$ cat config.mk
export PLATFORM = ihp-sg13g2
export DESIGN_NAME = simmem_rank_scheduler
export DESIGN_NICKNAME = d
export VERILOG_FILES = /design/src/rtl/simmem_rank_scheduler.sv
export SDC_FILE = /design/constraint.sdc
export NUM_CORES = 1
export LEC_CHECK = 0
export ABC_CLOCK_PERIOD_IN_PS = 13050
export BUFFER_PORTS_ARGS = -buffer_cell sg13g2_buf_2
export CAP_MARGIN = 10
export CORE_MARGIN = 24
export CORE_UTILIZATION = 59
export DETAILED_ROUTE_END_ITERATION = 16
export PLACE_DENSITY = 0.84
export SETUP_SLACK_MARGIN = 0.2
export SKIP_LAST_GASP = 1
export SYNTH_ARGS = -nofsm -noshare
export SYNTH_HDL_FRONTEND = slang
export SYNTH_SLANG_ARGS = --single-unit
$ cat constraint.sdc
create_clock -name clk_i -period 13.05 [get_ports clk_i]
set_input_delay 1.9575 -clock clk_i [delete_from_list [all_inputs] [get_ports clk_i]]
set_output_delay 1.9575 -clock clk_i [all_outputs]
set_load 0.01 [all_outputs]
$ cat src/rtl/simmem_rank_scheduler.sv
// rtl/simmem_rank_scheduler.sv - single-rank timing scheduler with open-row model
//
// Picks one pending beat per idle cycle from the write and read slots, models
// the open row buffer and the rank busy counter, pulses done a fixed lead time
// before the rank frees, and drives the free-running request timestamp.
//
// Ports:
//   clk_i, rst_ni        clock, asynchronous active-low reset
//   w_req_valid_i/addr/ts  per-write-slot pending beat, address, arrival stamp
//   r_req_valid_i/addr/ts  per-read-slot pending beat, address, arrival stamp
//   w/r_grant_onehot_o   one-cycle combinational grant to the winning slot
//   w/r_done_onehot_o    one-cycle completion pulse to the granted slot
//   busy_o               rank counter running
//   row_open_o, open_row_o  open row buffer state
//   now_o                free-running timestamp
module simmem_rank_scheduler #(
  parameter int unsigned NumWSlots      = 6,
  parameter int unsigned NumRSlots      = 6,
  parameter int unsigned AddrWidth      = 32,
  parameter int unsigned RowBufLenWidth = 8,
  parameter int unsigned TimestampWidth = 8,
  parameter int unsigned DelayWidth     = 8,
  parameter int unsigned RowHitCost     = 10,
  parameter int unsigned ActivationCost = 20,
  parameter int unsigned PrechargeCost  = 30,
  parameter int unsigned DoneLead       = 3
) (
  input  logic                                  clk_i,
  input  logic                                  rst_ni,
  input  logic [NumWSlots-1:0]                  w_req_valid_i,
  input  logic [NumWSlots*AddrWidth-1:0]        w_req_addr_i,
  input  logic [NumWSlots*TimestampWidth-1:0]   w_req_ts_i,
  input  logic [NumRSlots-1:0]                  r_req_valid_i,
  input  logic [NumRSlots*AddrWidth-1:0]        r_req_addr_i,
  input  logic [NumRSlots*TimestampWidth-1:0]   r_req_ts_i,
  output logic [NumWSlots-1:0]                  w_grant_onehot_o,
  output logic [NumRSlots-1:0]                  r_grant_onehot_o,
  output logic [NumWSlots-1:0]                  w_done_onehot_o,
  output logic [NumRSlots-1:0]                  r_done_onehot_o,
  output logic                                  busy_o,
  output logic                                  row_open_o,
  output logic [AddrWidth-RowBufLenWidth-1:0]   open_row_o,
  output logic [TimestampWidth-1:0]             now_o
);

  localparam int unsigned RowW    = AddrWidth - RowBufLenWidth;
  localparam int unsigned MaxCost = RowHitCost + ActivationCost + PrechargeCost;

  localparam logic [DelayWidth-1:0] CostHit  = DelayWidth'(RowHitCost);
  localparam logic [DelayWidth-1:0] CostAct  = DelayWidth'(RowHitCost + ActivationCost);
  localparam logic [DelayWidth-1:0] CostPre  = DelayWidth'(MaxCost);
  localparam logic [DelayWidth-1:0] LeadCnt  = DelayWidth'(DoneLead);
  localparam logic [DelayWidth-1:0] OneCnt   = DelayWidth'(1);

  if (MaxCost > (2**DelayWidth) - 1) begin : g_cost_width_check
    $error("largest access cost does not fit in DelayWidth");
  end
  if (DoneLead < 1 || DoneLead >= RowHitCost) begin : g_lead_range_check
    $error("DoneLead must lie in 1..RowHitCost-1");
  end

  typedef enum logic {
    StIdle = 1'b0,
    StBusy = 1'b1
  } state_e;

  state_e                  state_q, state_d;
  logic [DelayWidth-1:0]   cnt_q, cnt_d;
  logic [TimestampWidth-1:0] now_q;
  logic                    row_open_q;
  logic [RowW-1:0]         open_row_q;
  logic [NumWSlots-1:0]    pend_w_q;
  logic [NumRSlots-1:0]    pend_r_q;
  logic                    load;

  // Arbitration result
  logic                    sel_found;
  logic [DelayWidth-1:0]   sel_cost;
  logic [TimestampWidth-1:0] sel_age;
  logic [RowW-1:0]         sel_row;
  logic [NumWSlots-1:0]    sel_w_oh;
  logic [NumRSlots-1:0]    sel_r_oh;
  logic [DelayWidth-1:0]   cand_cost;
  logic [TimestampWidth-1:0] cand_age;
  logic [RowW-1:0]         cand_row;
  logic                    unused_addr_lo;

  function automatic logic [DelayWidth-1:0] cost_of(
    input logic [RowW-1:0] row,
    input logic            is_open,
    input logic [RowW-1:0] cur_row
  );
    if (!is_open) return CostAct;
    if (row == cur_row) return CostHit;
    return CostPre;
  endfunction

  // Reads are scanned first and a later candidate only replaces the current
  // pick when strictly cheaper or strictly older, so ties fall to reads and
  // then to the lowest slot index without extra compare terms.
  always_comb begin
    sel_found = 1'b0;
    sel_cost  = '0;
    sel_age   = '0;
    sel_row   = '0;
    sel_w_oh  = '0;
    sel_r_oh  = '0;
    cand_cost = '0;
    cand_age  = '0;
    cand_row  = '0;
    for (int i = 0; i < NumRSlots; i++) begin
      if (r_req_valid_i[i]) begin
        cand_row  = r_req_addr_i[i*AddrWidth + RowBufLenWidth +: RowW];
        cand_cost = cost_of(cand_row, row_open_q, open_row_q);
        cand_age  = now_q - r_req_ts_i[i*TimestampWidth +: TimestampWidth];
        if (!sel_found || cand_cost < sel_cost ||
            (cand_cost == sel_cost && cand_age > sel_age)) begin
          sel_found   = 1'b1;
          sel_cost    = cand_cost;
          sel_age     = cand_age;
          sel_row     = cand_row;
          sel_w_oh    = '0;
          sel_r_oh    = '0;
          sel_r_oh[i] = 1'b1;
        end
      end
    end
    for (int i = 0; i < NumWSlots; i++) begin
      if (w_req_valid_i[i]) begin
        cand_row  = w_req_addr_i[i*AddrWidth + RowBufLenWidth +: RowW];
        cand_cost = cost_of(cand_row, row_open_q, open_row_q);
        cand_age  = now_q - w_req_ts_i[i*TimestampWidth +: TimestampWidth];
        if (!sel_found || cand_cost < sel_cost ||
            (cand_cost == sel_cost && cand_age > sel_age)) begin
          sel_found   = 1'b1;
          sel_cost    = cand_cost;
          sel_age     = cand_age;
          sel_row     = cand_row;
          sel_w_oh    = '0;
          sel_r_oh    = '0;
          sel_w_oh[i] = 1'b1;
        end
      end
    end
  end

  // Byte-offset bits never influence scheduling.
  always_comb begin
    unused_addr_lo = 1'b0;
    for (int i = 0; i < NumWSlots; i++) begin
      unused_addr_lo = unused_addr_lo ^ (^w_req_addr_i[i*AddrWidth +: RowBufLenWidth]);
    end
    for (int i = 0; i < NumRSlots; i++) begin
      unused_addr_lo = unused_addr_lo ^ (^r_req_addr_i[i*AddrWidth +: RowBufLenWidth]);
    end
  end

  always_comb begin
    state_d          = state_q;
    cnt_d            = cnt_q;
    load             = 1'b0;
    w_grant_onehot_o = '0;
    r_grant_onehot_o = '0;
    w_done_onehot_o  = '0;
    r_done_onehot_o  = '0;
    case (state_q)
      StIdle: begin
        if (sel_found) begin
          w_grant_onehot_o = sel_w_oh;
          r_grant_onehot_o = sel_r_oh;
          cnt_d            = sel_cost;
          load             = 1'b1;
          state_d          = StBusy;
        end
      end
      StBusy: begin
        cnt_d = cnt_q - OneCnt;
        if (cnt_q == LeadCnt) begin
          w_done_onehot_o = pend_w_q;
          r_done_onehot_o = pend_r_q;
        end
        if (cnt_q == OneCnt) begin
          state_d = StIdle;
        end
      end
      default: state_d = StIdle;
    endcase
  end

  always_ff @(posedge clk_i or negedge rst_ni) begin
    if (!rst_ni) begin
      state_q    <= StIdle;
      cnt_q      <= '0;
      now_q      <= '0;
      row_open_q <= 1'b0;
      open_row_q <= '0;
      pend_w_q   <= '0;
      pend_r_q   <= '0;
    end else begin
      state_q <= state_d;
      cnt_q   <= cnt_d;
      now_q   <= now_q + TimestampWidth'(1);
      if (load) begin
        row_open_q <= 1'b1;
        open_row_q <= sel_row;
        pend_w_q   <= sel_w_oh;
        pend_r_q   <= sel_r_oh;
      end
    end
  end

  assign busy_o     = (state_q == StBusy);
  assign row_open_o = row_open_q;
  assign open_row_o = open_row_q;
  assign now_o      = now_q;

endmodule

==> results of run 1 <==
## where the power goes
group | internal (uW) | switching, uW | total [uW]
logic | 984 | 1050 | 2030
clock network | 51.4 | 47.9 | 100
registers | 298 | 97.9 | 396
## per-stage QoR
step | area [um^2] | instances | setup WS [ns]
finish | 40600 | 3646 | 0.0255
global route | 40600 | 3646 | -0.433
CTS | 39300 | 3530 | 0.202
detailed placement | 38800 | 3495 | -0.383
global placement | 38800 | 3495 | -0.0685
floorplan | 36100 | 3124 | 0.983
## path summary, 6_finish.rpt
check                         startpoint                   to  slack (ns)  cells past startpoint
min                          pend_w_q[4]          pend_w_q[4]        0.29                      2
max in group asynchronous         rst_ni          pend_w_q[2]        9.81                      6
min in group asynchronous         rst_ni       open_row_o[22]        2.01                      1
max                        r_req_ts_i[0]  r_grant_onehot_o[2]        0.03                     67
min reg2reg                  pend_w_q[4]          pend_w_q[4]        0.29                      2
max reg2reg                     now_o[2]       open_row_o[19]        2.18                     69
## layer usage
layer / part of all wire [%] / wire, um / vias to the layer above
Metal1: - / - / 11800
Metal2: 42 / 51900 / 12000
Metal3: 44 / 55000 / 2280
Metal4: 13 / 16000 / 87
Metal5: 0.75 / 924 / -
## flip-flops by register name, indices dropped and copies added (netlist names)
| signal | cells |
|---|---|
| open_row_o | 24 |
| cnt_q | 8 |
| now_o | 8 |
| pend_r_q | 6 |
| pend_w_q | 6 |
| busy_o | 1 |
| row_open_o | 1 |
## worst max-delay path: cells and delay by family
| kind | cells | cell delay (ns) |
|---|---|---|
| simple gates | 19 | 2.71 |
| buf+inv | 22 | 2.41 |
| mux | 7 | 1.26 |
| compound gates | 19 | 2.72 |
## kinds of logic (layout without fill, tap and decap cells)
group	count (synthesis)	count (layout)	synth area share, %
compound gates	660	660	18.8
simple gates	1154	1154	28.5
flops	54	54	7.32
buf+inv	477	999	11.5
xor+xnor	533	533	21.4
mux	246	246	12.5
## placed cells by master (no fill, tap or decap), types with 10 or more instances in the layout
master	instances
buf_2	503
xor2_1	238
o21ai_1	272
a21oi_1	187
a21oi_2	10
mux2_1	234
a221oi_1	91
nor4_2	10
or2_1	35
nor2_2	10
nor2b_1	60
nand2_1	286
a22oi_1	48
a21o_1	49
dfrbpq_1	54
nand2b_1	67
inv_1	111
and3_1	41
or3_1	17
buf_1	357
nand4_1	74
nor2_1	223
nor3_1	66
nor4_1	72
or4_1	15
nand3_1	72
and2_1	59
buf_8	21
nand3b_1	11
xnor2_1	295
## timing repair
action	4_1_cts	5_1_grt
cloned	0	0
setup endpoints to repair	12	14
hold buffers	0	0
resized for setup	8	100
pin swaps	15	114
setup buffers	24	116
## cell type report
type / count / area, um^2
sequential: 54 / 2650
inverter: 110 / 604
fill: 3059 / 19200
clock buffer: 9 / 212
timing repair buffer: 878 / 7560
multi-input combinational: 2593 / 29500
clock inverter: 2 / 10.9
==> reports/metrics.yaml, run 1 <==
power:
  total_power_uw: 2530
  p_leak_uw: 1.45
  irDropWorstVdd_v: 0.00213
  powerDensity_nw_per_um2: 62.3
grt:
  grt_pass1_wl_um: 174000
  antenna_found_initial: 0
  overflow: 0
  grt_usage_pct: 17.1
  globalRoutemetal4Util_pct: 2.33
  grt_busiest_layer: "Metal2"
  use_metal2_pct: 39.6
  grt_max_degree: 9
  grt_use_metal3_pct: 27.8
  grt_pass1_vias: 23300
status:
  status: "completed"
floorplanning:
  floorplan.die_area_um2: 87300
  die_y_um: 295
  io_pins: 552
  rows: 64
  core_area_um2: 59800
  initial_core_util_pct: 60.4
  fp.dieW_um: 295
  tapCellCount: 0
timing:
  hold_slack_ns: 0.289
  final.setup.tns_ns: 0
  hold_viol_final: 0
  maxSlewHeadroom_pct: 82.5
  worst_pin_slew_ns: 0.440
  fanout_violations: 0
  skew_ns: 0.00880
  final_max_slew_viol_count: 0
  setup_viol_count_final: 0
  fin_crit_sh_pct: 99.8
  rsz0062_at_grt: "true"
  max_clock_freq_ghz: 0.0768
  finalCriticalPeriod_ns: 13.02
setup_path:
  cp_max_fo: 8
  max_stage_delay_ns: 0.30
  critPathKind: "in -> out"
  slowest_stage: "nor4_2"
  end_kind: "output port"
  cp.arrival_ns: 11.07
  worstPathRequired_ns: 11.09
  start_kind: "input port"
synth:
  synth.avg_cell_area_um2: 11.6
  ys_ff_latch: 54
  synth_area_um2: 36100
  synth.top_cell.area_share_pct: 12.1
  synth_common_cells: "xnor2_1 (295), nand2_1 (290), o21ai_1 (272)"
  ys.flop_type: "dfrbpq_1"
  synthCells: 3124
  syn_nets: 3618
  synth.most_common_cell: "xnor2_1"
  yosys.area.top_type: "mux2_1"
  yosys-top-cells-area: "mux2_1 (12%), xnor2_1 (12%), xor2_1 (9.6%)"
  yosys_warnings: 1
  ys_seq_area_share_pct: 7.32
  post_synth_num_cell_types: 43
drt:
  drt_iter0_drc: 2977
  route.detailed.drc: 0
  ant_nets: 0
  wl_um: 124000
  vias: 26200
  dr.pass1.iters: 7
  wire_per_inst_um: 34.0
  viasPerCell: 7.17
layout:
  antenna_cells: 0
  drive_above_1_share_pct: 16.5
  post-route-util_pct: 67.8
  syn2layout_area_growth_pct: 12.3
  layout.nets: 4140
placement:
  portBuffers: 455
  hpwlAfterDp_um: 104000
  gp_congestion: 0.641
clocking:
  cts.clk_slew.worst_paths_ns: 0.03
  cts_tree: "built"
  ctsHtreeMaxLevel: 3
  cts_root_buf: "buf_8"
  cts_buffer_depth: 2
  cts_sinks: 54
  cts_inserted_buffers: 9
  clk_latency_ns: 0.19
min_path:
  hold_class: "reg -> reg"
run:
  max_cap_viol_count: 0
Note: power is estimated with default switching activity, not from simulation.
==> run 2: changes to the inputs <==
--- a/config.mk
+++ b/config.mk
@@ -12,6 +12,7 @@
 export CORE_UTILIZATION = 59
 export DETAILED_ROUTE_END_ITERATION = 16
 export PLACE_DENSITY = 0.84
+export RECOVER_POWER = 25
 export SETUP_SLACK_MARGIN = 0.2
 export SKIP_LAST_GASP = 1
 export SYNTH_ARGS = -nofsm -noshare
==> run 2 against run 1 <==
Critical path depth is the same. Clock skew is essentially flat. Maximum frequency about the same. Design area barely moved. Flip-flop and latch count unchanged. Clock power is essentially flat. Combinational power about the same. Total power barely moved. Global-route usage unchanged. Via count barely moved. Non-clock buffer count did not move. Sequential share of layout area hardly changed.
==> reports/metrics.yaml, run 2 (synthesis results as in run 1) <==
power:
  p_leak_uw: 1.45  # about the same
  switching_share_pct: 47.2  # about the same
  p_switching_uw: 1190  # about the same
  p_comb_share_pct: 80.4  # about the same
  irDropWorstVdd_v: 0.00213  # +0.13%
  clkPwrFrac_pct: 4.0  # about the same
  powerDensity_nw_per_um2: 62.3  # about the same
  intPower_uw: 1330  # about the same
  seqPwrFrac_pct: 15.7  # about the same
grt:
  grt_pass1_wl_um: 174000  # unchanged
  overflow: 0  # unchanged
  grt_usage_pct: 17.1  # unchanged
  globalRoutemetal4Util_pct: 2.33  # unchanged
  grt_pass1_vias: 23300  # unchanged
  grt_max_degree: 9  # unchanged
  use_metal2_pct: 39.6  # unchanged
  grt_busiest_layer: "Metal2"
  antenna_found_initial: 0  # unchanged
  grt_use_metal3_pct: 27.8  # unchanged
layout:
  antenna_cells: 0  # unchanged
  layout.nets: 4140  # unchanged
  seq_area_um2: 2650  # unchanged
  stdcell_count: 3646  # unchanged
  largest_reg_flops: 24  # unchanged
  multi_input_area_um2: 29500  # unchanged
  syn2layout_area_growth_pct: 12.3  # about the same
  final_cell_mix: "buf_2 (499), buf_1 (361), xnor2_1 (295)"
  drive_above_1_share_pct: 16.3  # -0.11 points
  fillCellCount: 3061  # +0.065%
  final_common_cell: "buf_2"
  post-route-util_pct: 67.8  # about the same
drt:
  ant_nets: 0  # unchanged
  wl_um: 124000  # about the same
  viasPerCell: 7.17  # about the same
  dr.pass1.iters: 5  # -2
  vias: 26100  # -0.031%
  route.detailed.drc: 0  # unchanged
  drt_iter0_drc: 2976  # -0.034%
  wire_per_inst_um: 34.0  # about the same
setup_path:
  r2r_slack_ns: 2.18  # about the same
  critPathKind: "in -> out"
  reg2reg_to: "open_row_o[19]"
  cp_max_fo: 8  # unchanged
  critical_path.top_delay_family: "compound AO/OA/AOI/OAI gates"
  max_stage_delay_ns: 0.30  # about the same
  start_kind: "input port"
  crit_buf_inv: 22  # unchanged
  worstPathRequired_ns: 11.09  # about the same
  slowest_stage: "nor4_2"
  r2r_start: "now_o[2]"
  end_kind: "output port"
  cp.arrival_ns: 11.07  # about the same
  worstRegToRegCells: 69  # unchanged
placement:
  dp_cells: 3495  # unchanged
  portBuffers: 455  # unchanged
  hpwlAfterDp_um: 104000  # unchanged
  gp_congestion: 0.641  # unchanged
  post-place-ws_ns: -0.383  # unchanged
clocking:
  cts_sinks: 54  # unchanged
  cts.clk_slew.worst_paths_ns: 0.03  # about the same
  cts_inserted_buffers: 9  # unchanged
  clk_latency_ns: 0.19  # about the same
  ctsHtreeMaxLevel: 3  # unchanged
  cts_root_buf: "buf_8"
  cts_buffer_depth: 2  # unchanged
  cts_tree: "built"
min_path:
  min_to: "pend_w_q[4]"
  whs_path_depth: 2  # unchanged
  hold_class: "reg -> reg"
  min-delay-start: "pend_w_q[4]"
floorplanning:
  tapCellCount: 0  # unchanged
  core_area_um2: 59800  # unchanged
  floorplan.die_area_um2: 87300  # unchanged
  initial_core_util_pct: 60.4  # unchanged
  rows: 64  # unchanged
  fp.dieW_um: 295  # unchanged
  io_pins: 552  # unchanged
  die_y_um: 295  # unchanged
timing:
  fanout_violations: 0  # unchanged
  final_max_slew_viol_count: 0  # unchanged
  rsz0062_at_grt: "true"
  max_clock_freq_ghz: 0.0768  # about the same
  maxSlewHeadroom_pct: 82.5  # about the same
  hold_slack_ns: 0.289  # +0.0000980 ns
  finalCriticalPeriod_ns: 13.03  # +0.00274 ns
  skew_ns: 0.00880  # +0.000000200 ns
  fin_crit_sh_pct: 99.8  # about the same
  setup_ws_ns: 0.0227  # -0.00274 ns
  worst_pin_slew_ns: 0.440  # +0.0000870 ns
  hold_viol_final: 0  # unchanged
  setup_viol_count_final: 0  # unchanged
status:
  status: "completed"
run:
  max_cap_viol_count: 0  # unchanged
## run 2: cell count changes in the layout (fill, tap and decap cells not counted)
cell	before	now
buf_2	503	499
buf_1	357	361
## run 2: worst max path at each step
stage,from,cells past startpoint,to,slack [ns]
6_report,r_req_ts_i[0],67,r_grant_onehot_o[2],0.02
5_1_grt,r_req_ts_i[9],71,w_grant_onehot_o[3],-0.43
4_1_cts,r_req_ts_i[0],62,r_grant_onehot_o[2],0.20
3_5_place_dp,r_req_ts_i[0],56,r_grant_onehot_o[2],-0.38
3_3_place_gp,r_req_ts_i[0],57,r_grant_onehot_o[0],-0.07
2_1_floorplan,r_req_ts_i[9],70,r_grant_onehot_o[0],0.98
## run 2: cell type report
class,instances,share of cell area (%)
Clock inverter,2,0.0268
Sequential cell,54,6.52
Inverter,110,1.49
Clock buffer,9,0.523
Timing Repair Buffer,878,18.6
Multi-Input combinational cell,2593,72.8
## run 2: metal layers
metal / wire length (um) / share of wire (%) / vias to the layer above
Metal5: 931 / 0.75 / -
Metal4: 16100 / 13 / 87
Metal3: 55100 / 44 / 2272
Metal2: 51800 / 42 / 12000
Metal1: - / - / 11800
## run 2: through the flow
| step | power [uW] | instance area [um^2] | TNS [ns] |
|---|---|---|---|
| floorplan | 1870 | 36100 | 0 |
| global placement | 2200 | 38800 | -0.513 |
| detailed placement | 2260 | 38800 | -4.04 |
| CTS | 2380 | 39300 | 0 |
| global route | 2650 | 40600 | -5.00 |
| finish | 2530 | 40600 | 0 |
## run 2: tightest hold or removal path, stage by stage, from the launching register on
cell and delay [ns]:
dfrbpq_1 0.17, nand2_1 0.04, o21ai_1 0.04
## run 2: timing repair
action,4_1_cts,5_1_grt
hold buffers,0,0
setup buffers,24,116
endpoints found under the setup margin,12,14
pin swaps,15,114
resized for setup,8,100
## run 2: power by group through the flow
stage                     Combinational [uW]  Sequential [uW]  Clock, uW
after floorplan                         1550              321          0
after global routing                    2150              401        105
after detailed placement                1860              395          0
after global placement                  1810              395          0
final                                   2030              396        100
after CTS                               1880              393       99.0
==> run 3: changes to the inputs <==
--- a/config.mk
+++ b/config.mk
@@ -5,15 +5,15 @@
 export SDC_FILE = /design/constraint.sdc
 export NUM_CORES = 1
 export LEC_CHECK = 0
+export ABC_AREA = 1
 export ABC_CLOCK_PERIOD_IN_PS = 13050
 export BUFFER_PORTS_ARGS = -buffer_cell sg13g2_buf_2
 export CAP_MARGIN = 10
 export CORE_MARGIN = 24
-export CORE_UTILIZATION = 59
+export CORE_UTILIZATION = 57
 export DETAILED_ROUTE_END_ITERATION = 16
-export PLACE_DENSITY = 0.84
+export PLACE_DENSITY = 0.85
 export RECOVER_POWER = 25
-export SETUP_SLACK_MARGIN = 0.2
 export SKIP_LAST_GASP = 1
 export SYNTH_ARGS = -nofsm -noshare
 export SYNTH_HDL_FRONTEND = slang
==> run 3 against run 2 <==
Cell count shrank 0.93%. Highest routed layer unchanged. Via count shrank 12%. Design area shrank 9.0%. Critical path type unchanged. Register-to-register slack worse by 2.3 ns. The run now ends with setup timing unresolved.
==> reports/metrics.yaml, run 3 <==
clocking:
  cts_sinks: 54  # unchanged
  cts_root_buf: "buf_8"
  holdBufCountCts: 0  # unchanged
  cts_tree: "built"
  cts_inserted_buffers: 9  # unchanged
  cts.clk_slew.worst_paths_ns: 0.04  # about the same
  ctsHtreeMaxLevel: 3  # unchanged
  cts_buffer_depth: 2  # unchanged
  clk_latency_ns: 0.19  # about the same
setup_path:
  reg2reg_to: "open_row_o[21]"
  startpoint: "r_req_addr_i[15]"
  slowest_stage: "nor4_1"
  start_kind: "input port"
  cp_max_fo: 8  # unchanged
  end_kind: "output port"
  worstRegToRegCells: 165  # +140%
  critPathKind: "in -> out"
  r2r_slack_ns: -0.13  # -2.31 ns
  r2r_start: "open_row_o[2]"
  max_stage_delay_ns: 0.21  # -0.09 ns
  crit_path_frequent_cell: "nand2_2"
  crit_path_end: "r_grant_onehot_o[5]"
  worstPathRequired_ns: 11.09  # about the same
  cp.arrival_ns: 12.47  # +1.40 ns
synth:
  synth.mux.area_fraction_pct: 0  # -13 points
  synth_common_cells: "nand2_1 (609), xnor2_1 (263), nand3_1 (260)"
  yosys-top-cells-area: "nand2_1 (15%), xnor2_1 (13%), dfrbpq_1 (9.2%)"
  ys_seq_area_share_pct: 9.15  # +1.8 points
  ys_ff_latch: 54  # unchanged
  yosys_warnings: 1  # unchanged
  synth.top_cell.area_share_pct: 15.3  # +3.2 points
  synth.most_common_cell: "nand2_1"
  synth_area_um2: 28900  # -20%
  synthCells: 2722  # -13%
  synth_xor_area_share_pct: 21.3  # -0.12 points
  synth_compound_area_share_pct: 11.3  # -7.5 points
  synth-simple-area-share_pct: 44.9  # +16 points
  synth.avg_cell_area_um2: 10.6  # -8.2%
  syn_nets: 3216  # -11%
  synth_comb_area_leader: "simple AND/OR/NAND/NOR gates"
  yosys.area.top_type: "nand2_1"
  ys.flop_type: "dfrbpq_1"
  post_synth_num_cell_types: 38  # -12%
timing:
  setup_ws_ns: -1.37  # -1.40 ns
  worst_pin_slew_ns: 0.546  # +0.106 ns
  skew_ns: 0.00686  # -0.00193 ns
  maxSlewHeadroom_pct: 78.2  # -4.2 points
  hold_viol_final: 0  # unchanged
  rsz0062_at_grt: "true"
  setup_viol_count_final: 13  # +13
  max_clock_freq_ghz: 0.0693  # -9.7%
  fanout_violations: 0  # unchanged
  final_max_slew_viol_count: 0  # unchanged
  hold_slack_ns: 0.300  # +0.0115 ns
  finalCriticalPeriod_ns: 14.42  # +1.40 ns
  fin_crit_sh_pct: 111  # +11 points
  final.setup.tns_ns: -17.28  # -17.28 ns
drt:
  drt_iter0_drc: 2629  # -12%
  metal4WireLength_um: 17900  # +11%
  wl_um: 111000  # -10%
  ant_nets: 0  # unchanged
  dr.pass1.iters: 7  # +2
  wire_per_inst_um: 30.7  # -9.5%
  wl_metal3_um: 45200  # -18%
  route.detailed.drc: 0  # unchanged
  viasPerCell: 6.38  # -11%
  vias: 23100  # -12%
  wl_metal2_um: 46700  # -9.8%
grt:
  globalRoutemetal4Util_pct: 4.21  # +1.9 points
  grt_usage_pct: 17.9  # +0.81 points
  grt_pass1_wl_um: 153000  # -13%
  grt_pass1_vias: 20900  # -10%
  grt_use_metal3_pct: 26.8  # -1.0 points
  overflow: 0  # unchanged
  grt_max_degree: 9  # unchanged
  use_metal2_pct: 42.9  # +3.3 points
  grt_busiest_layer: "Metal2"
  antenna_found_initial: 0  # unchanged
floorplanning:
  core_area_um2: 49400  # -17%
  initial_core_util_pct: 58.6  # -1.9 points
  die_y_um: 273  # -7.5%
  io_pins: 552  # unchanged
  rows: 58  # -9.4%
  tapCellCount: 0  # unchanged
  floorplan.die_area_um2: 74600  # -15%
  fp.dieW_um: 273  # -7.5%
min_path:
  whs_path_depth: 2  # unchanged
  hold_class: "reg -> reg"
layout:
  antenna_cells: 0  # unchanged
  largest_reg_flops: 24  # unchanged
  post-route-util_pct: 74.8  # +6.9 points
  final_common_cell: "buf_1"
  drive_above_1_share_pct: 26.9  # +11 points
  final_cell_mix: "buf_1 (522), nand2_1 (501), buf_2 (481)"
  layout.nets: 4106  # -0.82%
  syn2layout_area_growth_pct: 27.7
power:
  total_power_uw: 2770  # +9.7%
  p_leak_uw: 1.06  # -27%
  powerDensity_nw_per_um2: 75.0  # +21%
  irDropWorstVdd_v: 0.00731  # +240%
status:
  violations: "setup timing"
  status: "finished with violations"
run:
  max_cap_viol_count: 0  # unchanged
placement:
  gp_congestion: 0.669  # +4.4%
  portBuffers: 455  # unchanged
  hpwlAfterDp_um: 90000  # -14%
## run 3: cell families (layout without fill, tap and decap cells)
kind of cell    count (synthesis)  count (layout)
compound gates                331             331
xor+xnor                      424             424
buf+inv                       394            1284
flops                          54              54
simple gates                 1519            1519
## run 3: layer usage
metal	part of all wire, %	vias up
Metal1	-	10500
Metal2	42	10200
Metal3	41	2157
Metal4	16	180
Metal5	1.1	-
## run 3: layout make-up
type                    count  area (um^2)
fillers                  2329        12400
flip-flops and latches     54         2650
multi-input cells        2274        23100
clock inverters             2         10.9
inverters                 220         1360
repair buffers           1053         9530
clock buffers               9          212
## run 3: how the worst min path moves through the flow
stage | slack, ns | end | startpoint
final | 0.30 | pend_r_q[5] | pend_r_q[5]
after global routing | 0.31 | pend_r_q[5] | pend_r_q[5]
after CTS | 0.30 | pend_r_q[5] | pend_r_q[5]
after detailed placement | 0.29 | pend_r_q[5] | pend_r_q[5]
after global placement | 0.28 | pend_r_q[5] | pend_r_q[5]
after floorplan | 0.27 | pend_r_q[5] | pend_r_q[5]
## run 3: power breakdown
part           internal [uW]  switching, uW
Combinational           1070           1380
Sequential               219           1.49
Clock                   51.4           49.5
Total                   1340           1430
## run 3: timing repair
| item | in CTS | in global routing |
|---|---|---|
| resized for setup | 107 | 182 |
| pin swaps | 54 | 99 |
| setup buffers | 151 | 47 |
| endpoints found under the setup margin | 12 | 50 |
| cloned | 0 | 0 |
## run 3: worst max-delay path, delay by kind of cell
| family | cells | cell delay [ns] |
|---|---|---|
| buffers and inverters | 31 | 2.62 |
| and+or+nand+nor | 100 | 7.02 |
| xor gates and xnor gates | 2 | 0.23 |
| AOI/OAI and AO/OA | 6 | 0.62 |
## run 3: through the flow
step           instance area, um^2  std cells  setup slack (ns)
6_report                     36900       3612             -1.37
5_1_grt                      36900       3612             -2.24
4_1_cts                      36000       3625            -0.725
3_5_place_dp                 34100       3465             -1.10
3_3_place_gp                 34100       3465            -0.507
2_1_floorplan                28900       2722            0.0541
